## src/rtl/multiply_accumulate_behavioural_pkg.sv

```systemverilog
// Shared constants for the DSP48E1-style multiply-accumulate slice:
// default widths and op_mode/in_mode field encodings.
package multiply_accumulate_behavioural_pkg;

  localparam int DEFAULT_DATA_WIDTH        = 16;
  localparam int DEFAULT_COEFFICIENT_WIDTH = 16;
  localparam int DEFAULT_CARRY_WIDTH       = 48;

  localparam logic [1:0] OPMODE_X_M = 2'b01;
  localparam logic [1:0] OPMODE_Y_M = 2'b01;

  typedef enum logic [2:0] {
    OPMODE_Z_ZERO = 3'b000,
    OPMODE_Z_PCIN = 3'b001,
    OPMODE_Z_P    = 3'b010
  } opmode_z_e;

  localparam int INMODE_A1_SEL = 0;

  function automatic logic opmode_selects_m(input logic [6:0] op_mode);
    return (op_mode[1:0] == OPMODE_X_M) && (op_mode[3:2] == OPMODE_Y_M);
  endfunction

endpackage

```

## src/rtl/mac_delay_reg.sv

```systemverilog
// Short register chain with an individual enable per stage; stage 0 loads
// i_data, later stages shift from their predecessor.
module mac_delay_reg #(
  parameter int WIDTH = 16,
  parameter int DEPTH = 1
) (
  input  logic             clock,
  input  logic             reset,
  input  logic [DEPTH-1:0] i_enable,
  input  logic [WIDTH-1:0] i_data,
  output logic [WIDTH-1:0] o_first,
  output logic [WIDTH-1:0] o_last
);

  logic [DEPTH-1:0][WIDTH-1:0] r_taps;

  for (genvar g = 0; g < DEPTH; g++) begin : g_stage
    if (g == 0) begin : g_head
      always_ff @(posedge clock) begin
        if (reset)          r_taps[g] <= '0;
        else if (i_enable[g]) r_taps[g] <= i_data;
      end
    end else begin : g_tail
      always_ff @(posedge clock) begin
        if (reset)          r_taps[g] <= '0;
        else if (i_enable[g]) r_taps[g] <= r_taps[g-1];
      end
    end
  end

  assign o_first = r_taps[0];
  assign o_last  = r_taps[DEPTH-1];

endmodule

```

## src/rtl/multiply_accumulate_behavioural.sv

```systemverilog
// One systolic-FIR MAC slice: data/coefficient pipelines, M register,
// post-adder into P with carry cascade, scaled output on the last slice.
module multiply_accumulate_behavioural
  import multiply_accumulate_behavioural_pkg::*;
#(
  parameter int DATA_WIDTH               = DEFAULT_DATA_WIDTH,
  parameter int COEFFICIENT_WIDTH        = DEFAULT_COEFFICIENT_WIDTH,
  parameter int CARRY_WIDTH              = DEFAULT_CARRY_WIDTH,
  parameter int OUTPUT_OFFSET            = 0,
  parameter int DATA_IN_NUMBER_REGS      = 1,
  parameter int COEFFICIENTS_NUMBER_REGS = 2,
  parameter int USE_SILICON_CARRY        = 1,
  parameter int FIRST_IN_CHAIN           = 0,
  parameter int LAST_IN_CHAIN            = 0
) (
  input  logic                         clock,
  input  logic                         reset,
  input  logic [DATA_WIDTH-1:0]        data_in,
  input  logic [COEFFICIENT_WIDTH-1:0] coefficient_in,
  input  logic [CARRY_WIDTH-1:0]       carry_in,
  output logic [CARRY_WIDTH-1:0]       carry_out,
  output logic [DATA_WIDTH-1:0]        data_carry,
  output logic [DATA_WIDTH-1:0]        data_out,
  input  logic                         ce_calculate,
  input  logic                         ce_coefficient,
  input  logic [6:0]                   op_mode,
  input  logic [4:0]                   in_mode
);

  localparam int PRODUCT_WIDTH = DATA_WIDTH + COEFFICIENT_WIDTH;
  localparam int OUT_LSB       = COEFFICIENT_WIDTH - 1 + OUTPUT_OFFSET;
  localparam bit unused_silicon_carry = (USE_SILICON_CARRY != 0);

  logic                                  w_unused_in_mode;
  logic [DATA_WIDTH-1:0]                 w_d_first;
  logic [DATA_WIDTH-1:0]                 w_d_last;
  logic [COEFFICIENT_WIDTH-1:0]          w_unused_coef_first;
  logic [COEFFICIENT_WIDTH-1:0]          w_coef_last;
  logic [COEFFICIENTS_NUMBER_REGS-1:0]   w_coef_en;
  logic signed [DATA_WIDTH-1:0]          w_mult_data;
  logic signed [COEFFICIENT_WIDTH-1:0]   w_mult_coef;
  logic signed [CARRY_WIDTH-1:0]         w_xy;
  logic signed [CARRY_WIDTH-1:0]         w_z;
  logic signed [PRODUCT_WIDTH-1:0]       r_m;
  logic signed [CARRY_WIDTH-1:0]         r_p;

  assign w_unused_in_mode = ^in_mode[4:1];

  mac_delay_reg #(
    .WIDTH (DATA_WIDTH),
    .DEPTH (DATA_IN_NUMBER_REGS)
  ) u_data_regs (
    .clock    (clock),
    .reset    (reset),
    .i_enable ({DATA_IN_NUMBER_REGS{ce_calculate}}),
    .i_data   (data_in),
    .o_first  (w_d_first),
    .o_last   (w_d_last)
  );

  // Coefficients survive reset so taps persist across frames; reset still
  // blocks a stage-1 load, while later stages shift every clock.
  always_comb begin
    w_coef_en    = '1;
    w_coef_en[0] = ce_coefficient & ~reset;
  end

  mac_delay_reg #(
    .WIDTH (COEFFICIENT_WIDTH),
    .DEPTH (COEFFICIENTS_NUMBER_REGS)
  ) u_coef_regs (
    .clock    (clock),
    .reset    (1'b0),
    .i_enable (w_coef_en),
    .i_data   (coefficient_in),
    .o_first  (w_unused_coef_first),
    .o_last   (w_coef_last)
  );

  assign w_mult_data = in_mode[INMODE_A1_SEL] ? w_d_first : w_d_last;
  assign w_mult_coef = w_coef_last;
  assign w_xy        = opmode_selects_m(op_mode) ? CARRY_WIDTH'(r_m) : '0;

  always_comb begin
    w_z = '0;
    case (op_mode[6:4])
      OPMODE_Z_ZERO: w_z = '0;
      OPMODE_Z_PCIN: w_z = (FIRST_IN_CHAIN != 0) ? '0 : carry_in;
      OPMODE_Z_P:    w_z = r_p;
      default:       w_z = '0;
    endcase
  end

  always_ff @(posedge clock) begin
    if (reset) begin
      r_m <= '0;
      r_p <= '0;
    end else if (ce_calculate) begin
      r_m <= w_mult_data * w_mult_coef;
      r_p <= w_xy + w_z;
    end
  end

  assign carry_out  = r_p;
  assign data_carry = w_d_last;

  if (LAST_IN_CHAIN != 0) begin : g_out
    assign data_out = r_p[OUT_LSB +: DATA_WIDTH];
  end else begin : g_no_out
    assign data_out = '0;
  end

endmodule

```

## config.mk

```make
export PLATFORM = asap7
export DESIGN_NAME = multiply_accumulate_behavioural
export DESIGN_NICKNAME = d
export VERILOG_FILES = /design/src/rtl/multiply_accumulate_behavioural_pkg.sv /design/src/rtl/mac_delay_reg.sv /design/src/rtl/multiply_accumulate_behavioural.sv
export SDC_FILE = /design/constraint.sdc
export NUM_CORES = 1
export LEC_CHECK = 0
export ABC_AREA = 1
export BUFFER_PORTS_ARGS = -buffer_cell BUFx2_ASAP7_75t_R
export CAP_MARGIN = 5
export CORE_MARGIN = 0.75
export CORE_UTILIZATION = 33
export CORNER = WC
export CTS_CLUSTER_DIAMETER = 50
export DETAILED_ROUTE_END_ITERATION = 10
export SLEW_MARGIN = 20
export SYNTH_ARGS = -nofsm -noshare
export SYNTH_HDL_FRONTEND = slang
export SYNTH_HIERARCHICAL = 1
export SYNTH_MINIMUM_KEEP_SIZE = 0
export SYNTH_SLANG_ARGS = --single-unit
```

## constraint.sdc

```tcl
# times in ps, capacitances in fF
create_clock -name clock -period 3910 [get_ports clock]
set_input_delay 195.5 -clock clock [delete_from_list [all_inputs] [get_ports clock]]
set_output_delay 195.5 -clock clock [all_outputs]
set_load 1 [all_outputs]
```

== Word-level counts from Yosys, hierarchy flattened ==
Cells that the tools add are included.

* Bits in registers: 128
* Input port bits: 96
* Output and inout port bits: 80
* Word-level logic and storage cells: 16

* Add/sub/neg operators: 1
* Multipliers: 1
* Eq/ne operators: 4
* Mux-type cells: 2
* Bitwise operators: 2
* Reductions and logical operators: 1

{| class="wikitable"
|+ Operators by type and width
! cell !! number
|-
| $pmux 48 s2 || 1
|-
| $add 48x48->48 || 1
|-
| $mux 48 || 1
|-
| $mul 16x16->32 || 1
|-
| $eq 2x1->1 const B || 2
|-
| $eq 3x1->1 const B || 1
|-
| $eq 3x2->1 const B || 1
|-
| $and 1x1->1 || 1
|-
| $logic_and 1x1->1 || 1
|-
| $not 1->1 || 1
|}

== Depth between registers and ports, before layout ==
Gate-level depths: netlist of run 1.

* Depth after elaboration: 4
* Depth in mapped cells: 31
* Mapped depth without buffers: 28

== By module ==
Netlist of run 1, hierarchy kept.

{| class="wikitable"
|+ Modules (own cells, without submodules)
! module !! instances !! cells an instance !! area an instance (µm²)
|-
| multiply_accumulate_behavioural || 1 || 2346 || 247.743
|-
| mac_delay_reg at u_coef_regs || 1 || 171 || 22.497
|-
| mac_delay_reg at u_data_regs || 1 || 102 || 12.189
|}

== Worst setup path after synthesis of run 1 ==
No wires, ideal clock.

* Path kind: in2reg
* From: input in_mode[0]
* To: register r_m[31]
* Arrival time: 1425.7 ps
* Data required time: 3880.0 ps
* Slack: 2454.3 ps
* Cell stages on the path: 23
* Path buffers: 2
* Cell sequence: BUFx12f -> NAND2x1 -> OA21x2 -> BUFx6f -> NOR2x1 -> XOR2x2 -> AO22x1 -> FAx1 -> INVx1 -> FAx1 -> INVx1 -> FAx1 -> INVx1 -> FAx1 -> INVx1 -> FAx1 -> XOR2x2 -> AND3x1 -> AND3x1 -> AO221x1 -> AOI21x1 -> OR2x2 -> AOI21x1

{| class="wikitable"
|+ RTL lines
! item !! RTL line !! source
|-
| from (decl) || multiply_accumulate_behavioural.sv:27 || <nowiki>input logic [4:0] in_mode</nowiki>
|-
| to (signal assigned) || multiply_accumulate_behavioural.sv:99 || <nowiki>r_m <= w_mult_data * w_mult_coef;</nowiki>
|-
| to (decl) || multiply_accumulate_behavioural.sv:44 || <nowiki>logic signed [PRODUCT_WIDTH-1:0] r_m;</nowiki>
|}

==> impl_metrics.env, run 1 <==
export IMPL_io_pins=176
export IMPL_drive_above_1_share=0.311
export IMPL_drt_drc_violations_left=0
export IMPL_design_die_area_um2=946
export IMPL_grt_use_m2=0.196
export IMPL_required_time_of_the_worst_setup_path_ps=3993
export IMPL_first_global_vias=18307
export IMPL_seq_area_frac_synth=0.132
export IMPL_p_per_area_nw_per_um2=480
export IMPL_endpoint_kind_of_the_worst_setup_timing_path="flop"
export IMPL_critical_path_slowest_cell="FAx1"
export IMPL_cts_tree="done"
export IMPL_row_count=108
export IMPL_yosysMostFrequentCell="INVx1"
export IMPL_dp_final_hpwl_um=4800
export IMPL_netlist_top_cell_by_area="FAx1"
export IMPL_seq_area_um2=37.3
export IMPL_cts_setup_buffers=0
export IMPL_clk_root_buffer_cell="BUFx8"
export IMPL_core_region_area_um2=852
export IMPL_status="completed"
export IMPL_die_width_um=30.8
export IMPL_track_usage=0.0772
export IMPL_wl_um=5820
export IMPL_netlist_top_cells_count="INVx1 (622), AND2x2 (254), FAx1 (239)"
export IMPL_clkLatencyLatePin_ps=124
export IMPL_syn_instance_count=2619
export IMPL_ctsResizeCount=0
export IMPL_gp_congestion=0.589
export IMPL_synth_top_flop_cell="DFFHQNx1"
export IMPL_vdd_ir_drop_max_mv=0.349
export IMPL_synth_top_area_frac=0.173
export IMPL_grt_start_max_net_pins=73
export IMPL_async_reset_ff_frac=0
export IMPL_timing_max_slew_rel_slack=0.230
export IMPL_insertedDiodeCount=0
export IMPL_ys_seq_elements=128
export IMPL_synth_cell_area_um2=282
export IMPL_clkSinkCount=128
export IMPL_arrival_time_at_the_worst_endpoint_ps=1678
export IMPL_largest_fanout_of_any_net_on_the_critical_path=25
export IMPL_cts_htree_levels=4
export IMPL_cts_hold_buffers_added=0
export IMPL_holdCritPathClass="flop to flop"
export IMPL_synthesis_area_per_instance_um2=0.108
export IMPL_max_clock_freq_mhz=627
export IMPL_multi_input_area_um2=204
export IMPL_grt_overflow_total=0
export IMPL_final_setup_skew_ps=14.6
export IMPL_finalCriticalPeriod_ps=1594
export IMPL_clkSlewWorstSetupHoldPaths_ps=21
export IMPL_timing_hold_violations_final=0
export IMPL_cts_max_path_buffers=2
export IMPL_buffer_ports_inserted=155
export IMPL_groute_layer_m3_usage=0.149
export IMPL_setup_violations=0
export IMPL_nFillCells=4395
export IMPL_drt_wirelength_per_cell_um=1.94
export IMPL_timing_setup_tns_ps=0
export IMPL_worst_slew_pin_transition_ps=246
export IMPL_grt_first_pass_wirelength_um=9350
export IMPL_netlist_cell_type_count=40
export IMPL_start_kind="input pin"
export IMPL_start_util=0.332
export IMPL_power_total_uw=145
export IMPL_route_vias_total=19406
export IMPL_detail_route_antenna_nets=0
export IMPL_drt_iter0_drc=418
export IMPL_cts_inserted_buffers=17
export IMPL_global_route_usage_m4=0.0195
export IMPL_drv_slew=0
export IMPL_yosys_warnings=34
export IMPL_final_period_utilization=0.408
export IMPL_area_delta_synth_final_pct=7.06
export IMPL_grt_setup_unrepaired="no"
export IMPL_drt_pre_antenna_iters=5
export IMPL_avgViaCountPerCell=6.49
export IMPL_chipHeight_um=30.8
export IMPL_max_cap_violations=0
export IMPL_cellLeakagePower_nw=3890
export IMPL_layout_nets=3043
export IMPL_ys_top_cells_by_area="FAx1 (17%), DFFHQNx1 (13%), INVx1 (9.6%)"
export IMPL_category_of_the_most_critical_setup_path="input pin to flop"
export IMPL_global_route_peak_usage_layer="M2"
export IMPL_timing_critical_path_slowest_cell_delay_ps=155
## final timing paths
path / start / end / slack, ps / cells after the start
min: r_m[0] / r_m[0] / 88 / 1
max reg2reg: u_data_regs/o_first[4] / r_m[31] / 2405 / 26
min reg2reg: r_m[0] / r_m[0] / 88 / 1
max: in_mode[0] / r_m[31] / 2316 / 25
## critical path: cells and delay by family
family / cells / cell delay, ps
adders and majority gates: 6 / 561
buffers and inverters: 7 / 351
and+or+nand+nor: 6 / 333
AOI/OAI and AO/OA: 5 / 136
xor gates and xnor gates: 1 / 88
## report_power, final
| part | total (mW) | leakage [nW] | internal [mW] | switching, mW |
|---|---|---|---|---|
| Combinational | 0.0614 | 3370 | 0.0248 | 0.0333 |
| Clock | 0.0484 | 167 | 0.0310 | 0.0172 |
| Sequential | 0.0352 | 352 | 0.0336 | 0.00121 |
## kinds of logic (layout without fill, tap and decap cells)
family,after synthesis,in the layout,share of synthesized area
buf+inv,775,857,0.143
simple gates,736,736,0.234
compound gates,547,547,0.208
fa+ha+maj,243,243,0.175
xor+xnor,188,188,0.107
flops,128,128,0.132
other cells,2,22,0.000310
## placed cells by master, fill, tap and decap left out, types with 3 or more instances in the layout
master	instances
TIELOx1	17
AND3x1	41
AOI22x1	18
NOR2x2	14
XOR2x2	155
INVx2	5
INVx1	620
NAND2x2	6
XOR2x1	3
OR3x1	22
OAI21x1	75
AOI21x1	128
OR2x2	14
AO221x1	8
BUFx6f	5
BUFx10	3
NOR2x1	166
DFFHQNx1	128
INVx8	3
MAJx2	4
AO22x1	3
BUFx2	174
BUFx16f	16
FAx1	239
AO21x1	141
XNOR2x1	3
AO32x1	39
BUFx4f	11
INVx5	4
XNOR2x2	27
AND2x2	254
TIEHIx1	5
NAND3x1	5
INVx3	3
AOI211x1	3
OA21x2	130
NAND2x1	210
## through the flow
stage               instances  utilization  hold WS [ps]  instance area, um2  worst slack, ps
floorplan                2639            -          83.4                 283             2454
global placement         2944        0.343          87.4                 292             2198
detailed placement       2952        0.344          86.3                 293             2177
CTS                      2984        0.354          88.2                 301             2301
global route             2992        0.355          93.7                 302             2263
finish                   2992        0.355          88.5                 302             2316
## sequential cells by signal (all words and copies together), names as in the netlist
| name | cells |
|---|---|
| carry_out | 48 |
| r_m | 32 |
| u_data_regs/o_first | 16 |
| u_coef_regs/o_last | 16 |
| u_coef_regs/o_first | 16 |
## cell type report
type,instances,share of cell area
multi-input cells,1714,0.676
tie cells,22,0.00318
well taps,271,0.0261
inverters,632,0.0933
clock inverters,9,0.00526
clock buffers,23,0.0229
repair buffers,193,0.0495
flip-flops and latches,128,0.123
## routing by layer
metal / share of wire / routed length, um / up-vias
M1: - / - / 7507
M2: 0.43 / 2490 / 10918
M3: 0.47 / 2720 / 873
M4: 0.088 / 510 / 104
M5: 0.017 / 98 / 4
M6: 0 / 0 / 0
M7: 0 / 0 / -
No activity file was read; power rests on OpenSTA's default activity.
==> inputs of run 2 (changes only) <==
--- a/config.mk
+++ b/config.mk
@@ -5,7 +5,7 @@
 export SDC_FILE = /design/constraint.sdc
 export NUM_CORES = 1
 export LEC_CHECK = 0
-export ABC_AREA = 1
+export ABC_AREA = 0
 export BUFFER_PORTS_ARGS = -buffer_cell BUFx2_ASAP7_75t_R
 export CAP_MARGIN = 5
 export CORE_MARGIN = 0.75
==> constraint.sdc (replaced) <==
# times in ps, capacitances in fF
create_clock -name clock -period 1641 [get_ports clock]
set_input_delay 82.05 -clock clock [delete_from_list [all_inputs] [get_ports clock]]
set_output_delay 82.05 -clock clock [all_outputs]
set_load 1 [all_outputs]
==> impl_metrics.env, run 2 <==
export IMPL_drt_wirelength_per_cell_um=2.03
export IMPL_grt_setup_unrepaired="no"
export IMPL_route_layer_m2_wl_um=2640
export IMPL_synth_cell_area_um2=292
export IMPL_drt_drc_violations_left=0
export IMPL_dr_wl_m3_um=2810
export IMPL_holdCritPathClass="input pin to flop"
export IMPL_worst_setup_path_startpoint="u_data_regs/o_first[2]"
export IMPL_row_count=110
export IMPL_insertedDiodeCount=0
export IMPL_drive_above_1_share=0.400
export IMPL_avgViaCountPerCell=6.82
export IMPL_required_time_of_the_worst_setup_path_ps=1731
export IMPL_critical_path_slowest_cell="FAx1"
export IMPL_route_vias_total=19898
export IMPL_io_pins=176
export IMPL_detail_route_antenna_nets=0
export IMPL_dp_final_hpwl_um=4870
export IMPL_critical_path_buf_inv_count=4
export IMPL_syn_instance_count=2622
export IMPL_gp_congestion=0.559
export IMPL_vdd_ir_drop_max_mv=0.882
export IMPL_largest_fanout_of_any_net_on_the_critical_path=10
export IMPL_yosys_warnings=34
export IMPL_max_cap_violations=0
export IMPL_cts_htree_levels=4
export IMPL_final_cell_mix="INVx1 (467), FAx1 (239), AND2x2 (231)"
export IMPL_start_util=0.331
export IMPL_cts_tree="done"
export IMPL_wl_um=5920
export IMPL_grt_start_max_net_pins=65
export IMPL_design_die_area_um2=978
export IMPL_finalCriticalPeriod_ps=1502
export IMPL_final_setup_skew_ps=9.99
export IMPL_synthesis_area_per_instance_um2=0.112
export IMPL_ff2ff_path_depth=26
export IMPL_timing_setup_tns_ps=0
export IMPL_clkLatencyLatePin_ps=119
export IMPL_grt_first_pass_wirelength_um=9410
export IMPL_clkSinkCount=128
export IMPL_final_period_utilization=0.916
export IMPL_worst_r2r_setup_slack_ps=139
export IMPL_ctsResizeCount=0
export IMPL_finish_utilization=0.346
export IMPL_die_width_um=31.3
export IMPL_crit_reg2reg_launch="u_data_regs/o_first[2]"
export IMPL_chipHeight_um=31.3
export IMPL_drt_pre_antenna_iters=4
export IMPL_clk_root_buffer_cell="BUFx8"
export IMPL_drv_slew=0
export IMPL_timing_critical_path_slowest_cell_delay_ps=118
export IMPL_first_global_vias=18579
export IMPL_clkSlewWorstSetupHoldPaths_ps=19
export IMPL_area_delta_synth_final_pct=4.48
export IMPL_timing_rr_end="r_m[28]"
export IMPL_endpoint_kind_of_the_worst_setup_timing_path="flop"
export IMPL_routed_wl_m4_um=370
export IMPL_category_of_the_most_critical_setup_path="flop to flop"
export IMPL_status="completed"
export IMPL_cts_max_path_buffers=2
export IMPL_start_kind="flop"
export IMPL_drt_iter0_drc=448
export IMPL_cts_inserted_buffers=17
export IMPL_highest_signal_layer="M5"
export IMPL_crit_cells=26
export IMPL_p_per_area_nw_per_um2=1120
export IMPL_largest_register_ffs=48
export IMPL_grt_overflow_total=0
export IMPL_timing_max_slew_rel_slack=0.248
export IMPL_setup_violations=0
export IMPL_nFillCells=4359
export IMPL_max_clock_freq_mhz=666
export IMPL_worst_slew_pin_transition_ps=241
export IMPL_buffer_ports_inserted=155
export IMPL_timing_hold_violations_final=0
export IMPL_arrival_time_at_the_worst_endpoint_ps=1592
export IMPL_worstSetupEndpoint="r_m[28]"
export IMPL_core_region_area_um2=884
export IMPL_critPathTopFamily="compound AO/OA/AOI/OAI gates"
export IMPL_cellLeakagePower_nw=3970
export IMPL_layout_nets=2964
export IMPL_most_common_cell_after_layout_fill_and_taps_aside="INVx1"
export IMPL_track_usage=0.0748
[run 2: what timing repair did]
action                    in CTS  in global routing
setup buffers                  0                  0
hold endpoints to repair      16                  0
hold buffers                  16                  0
[run 2: tightest hold or removal path, cell delays in order]
cell and delay (ps):
BUFx2 23, BUFx2 26, NAND2x1 15, AOI21x1 14
[run 2: report_power, final]
part / switching (mW) / internal, mW
logic: 0.0759 / 0.0628
clock network: 0.0378 / 0.0763
registers: 0.00414 / 0.0800
[run 2: layer usage]
layer,global-route usage,vias up
M7,0,-
M6,0,0
M5,0.0141,0
M4,0.0136,115
M3,0.145,784
M2,0.191,11397
M1,-,7602
[run 2: worst min path at each step]
stage	startpoint	endpoint	cells after the start
after floorplan	carry_out[35]	carry_out[35]	2
after global placement	carry_out[38]	carry_out[38]	2
after detailed placement	carry_out[36]	carry_out[36]	2
after CTS	data_in[3]	u_data_regs/o_first[3]	4
after global routing	data_in[2]	u_data_regs/o_first[2]	4
final	data_in[4]	u_data_regs/o_first[4]	4
[run 2: area by class of cell]
class / instances / area [um2] / area share
tap: 276 / 8.05 / 0.0263
sequential: 128 / 37.3 / 0.122
clock inverter: 7 / 0.656 / 0.00215
clock buffer: 25 / 7.29 / 0.0239
inverter: 473 / 20.8 / 0.0681
timing repair buffer: 228 / 17.2 / 0.0562
tie: 22 / 0.962 / 0.00315
multi-input combinational: 1759 / 213 / 0.698
[run 2: through the flow]
step	cells	setup slack [ps]	cell area, um2	total power [mW]	hold WS, ps
6_report	2918	139	306	0.341	23.9
4_1_cts	2916	133	305	0.344	13.5
5_1_grt	2918	72.3	306	0.354	15.2
3_3_place_gp	2866	94.6	296	0.228	95.0
2_1_floorplan	2642	56.4	293	0.217	92.5
3_5_place_dp	2868	73.6	296	0.229	95.2
==> inputs of run 3 (changes only) <==
--- a/config.mk
+++ b/config.mk
@@ -13,9 +13,8 @@
 export CORNER = WC
 export CTS_CLUSTER_DIAMETER = 50
 export DETAILED_ROUTE_END_ITERATION = 10
+export GPL_ROUTABILITY_DRIVEN = 1
 export SLEW_MARGIN = 20
 export SYNTH_ARGS = -nofsm -noshare
 export SYNTH_HDL_FRONTEND = slang
-export SYNTH_HIERARCHICAL = 1
-export SYNTH_MINIMUM_KEEP_SIZE = 0
 export SYNTH_SLANG_ARGS = --single-unit
==> impl_metrics.env, run 3 <==
export IMPL_category_of_the_most_critical_setup_path="flop to flop"
export IMPL_avgViaCountPerCell=6.71
export IMPL_buffer_ports_inserted=154
export IMPL_required_time_of_the_worst_setup_path_ps=1734
export IMPL_drt_pre_antenna_iters=4
export IMPL_synth_top_flop_cell="DFFHQNx1"
export IMPL_timing_max_slew_rel_slack=0.262
export IMPL_area_delta_synth_final_pct=6.31
export IMPL_p_per_area_nw_per_um2=2980
export IMPL_layout_nets=2906
export IMPL_drv_slew=0
export IMPL_nFillCells=4320
export IMPL_setup_violations=0
export IMPL_die_width_um=30.6
export IMPL_internal_power_uw=496
export IMPL_drt_iter0_drc=457
export IMPL_drive_above_1_share=0.330
export IMPL_pwr_share_comb=0.750
export IMPL_largest_fanout_of_any_net_on_the_critical_path=6
export IMPL_drt_drc_violations_left=0
export IMPL_layout_cells_non_filler=2852
export IMPL_grt_first_pass_wirelength_um=9330
export IMPL_vdd_ir_drop_max_mv=1.69
export IMPL_endpoint_kind_of_the_worst_setup_timing_path="flop"
export IMPL_final_setup_skew_ps=12.9
export IMPL_timing_setup_tns_ps=0
export IMPL_clkSlewWorstSetupHoldPaths_ps=21
export IMPL_cts_max_path_buffers=2
export IMPL_finalCriticalPeriod_ps=1586
export IMPL_first_global_vias=17689
export IMPL_largest_register_ffs=48
export IMPL_yosysMostFrequentCell="INVx1"
export IMPL_insertedDiodeCount=0
export IMPL_grt_overflow_total=0
export IMPL_core_region_area_um2=839
export IMPL_post_place_cells=2801
export IMPL_detail_route_antenna_nets=0
export IMPL_track_usage=0.0780
export IMPL_netlist_top_cell_by_area="FAx1"
export IMPL_netSwitchingFraction=0.435
export IMPL_synthesis_area_per_instance_um2=0.110
export IMPL_yosys_warnings=1
export IMPL_row_count=107
export IMPL_most_common_cell_after_layout_fill_and_taps_aside="INVx1"
export IMPL_max_clock_freq_mhz=631
export IMPL_seqPwrFrac=0.121
export IMPL_io_pins=176
export IMPL_switching_power_total_uw=385
export IMPL_critPathTopFamily="adder cells"
export IMPL_seq_area_frac_synth=0.134
export IMPL_clk_root_buffer_cell="BUFx8"
export IMPL_max_cap_violations=0
export IMPL_drt_wirelength_per_cell_um=2.07
export IMPL_dp_final_hpwl_um=4870
export IMPL_start_kind="flop"
export IMPL_arrival_time_at_the_worst_endpoint_ps=1679
export IMPL_grt_start_max_net_pins=65
export IMPL_wl_um=5910
export IMPL_clkSinkCount=128
export IMPL_final_period_utilization=0.966
export IMPL_netlist_cell_type_count=43
export IMPL_final_cell_mix="INVx1 (528), NOR2x1 (311), FAx1 (239)"
export IMPL_cts_htree_levels=4
export IMPL_syn_instance_count=2535
export IMPL_timing_critical_path_slowest_cell_delay_ps=120
export IMPL_timing_hold_violations_final=0
export IMPL_design_die_area_um2=935
export IMPL_critical_path_buf_inv_count=3
export IMPL_netlist_top_cells_count="INVx1 (530), NOR2x1 (312), FAx1 (239)"
export IMPL_status="completed"
export IMPL_gp_congestion=0.549
export IMPL_pwr_share_clk=0.128
export IMPL_chipHeight_um=30.6
export IMPL_cellLeakagePower_nw=3440
export IMPL_cts_inserted_buffers=17
export IMPL_worst_slew_pin_transition_ps=236
export IMPL_route_vias_total=19140
export IMPL_critPathMostFrequentCell="OA21x2"
export IMPL_synth_cell_area_um2=279
export IMPL_synth_top_area_frac=0.175
export IMPL_clkLatencyLatePin_ps=120
export IMPL_async_reset_ff_frac=0
export IMPL_ys_top_cells_by_area="FAx1 (17%), DFFHQNx1 (13%), NOR2x1 (9.8%)"
export IMPL_ys_seq_elements=128
export IMPL_cts_tree="done"
export IMPL_critical_path_slowest_cell="DFFHQNx1"
export IMPL_start_util=0.332
export IMPL_holdCritPathClass="input pin to flop"
[run 3: cell families after synthesis]
family | count (synthesis) | synth area share
AOI/OAI and AO/OA | 394 | 0.160
other | 1 | 0.000157
DFF | 128 | 0.134
and+or+nand+nor | 739 | 0.236
xor gates and xnor gates | 216 | 0.124
adders and majority gates | 293 | 0.200
buffers and inverters | 764 | 0.145
[run 3: per-stage QoR]
stage | utilization | setup WS (ps) | total power [mW] | area (um2) | hold WS [ps]
floorplan | - | 0.244 | 0.729 | 280 | 72.2
global placement | 0.341 | 20.9 | 0.773 | 286 | 74.6
detailed placement | 0.341 | 6.47 | 0.777 | 286 | 77.2
CTS | 0.353 | 5.90 | 0.890 | 296 | 5.04
global route | 0.353 | -2.96 | 0.928 | 296 | 3.06
finish | 0.353 | 55.0 | 0.884 | 296 | 11.7
[run 3: power groups by stage]
stage	combinational, mW	sequential, mW	clock [mW]
CTS	0.668	0.107	0.115
finish	0.663	0.107	0.113
global route	0.702	0.108	0.118
detailed placement	0.667	0.110	0
global placement	0.663	0.109	0
floorplan	0.626	0.103	0
[run 3: layout make-up]
cell class | count | area [um2] | share of cell area
Clock buffer | 21 | 6.59 | 0.0222
Clock inverter | 11 | 2.27 | 0.00767
Inverter | 532 | 23.4 | 0.0788
Multi-Input combinational cell | 1642 | 201 | 0.678
Sequential cell | 128 | 37.4 | 0.126
Tap cell | 268 | 7.81 | 0.0264
Tie cell | 16 | 0.700 | 0.00236
Timing Repair Buffer | 234 | 17.3 | 0.0582
[run 3: final timing paths]
path / from / end / slack [ps] / cells after the start
worst max register to register: u_coef_regs.o_last[3] / r_m[29] / 55 / 30
worst min register to register: u_coef_regs.o_first[0] / u_coef_regs.o_last[0] / 69 / 1
worst max-delay path: u_coef_regs.o_last[3] / r_m[29] / 55 / 30
worst min-delay path: data_in[15] / u_data_regs.o_first[15] / 12 / 2
[run 3: layer usage]
layer | vias up | wire length, um | track usage | part of all wire
M1 | 7271 | - | - | -
M2 | 10879 | 2620 | 0.204 | 0.44
M3 | 887 | 2720 | 0.146 | 0.46
M4 | 103 | 476 | 0.0192 | 0.081
M5 | 0 | 81 | 0.0115 | 0.014
M6 | 0 | 0 | 0 | 0
M7 | - | 0 | 0 | 0
[run 3: timing repair]
| item | CTS | global route |
|---|---|---|
| setup buffers | 0 | 3 |
| gates resized for setup | 0 | 2 |
| hold buffers | 16 | 0 |
| setup endpoints to repair | 0 | 3 |
| endpoints found under the hold margin | 16 | 0 |
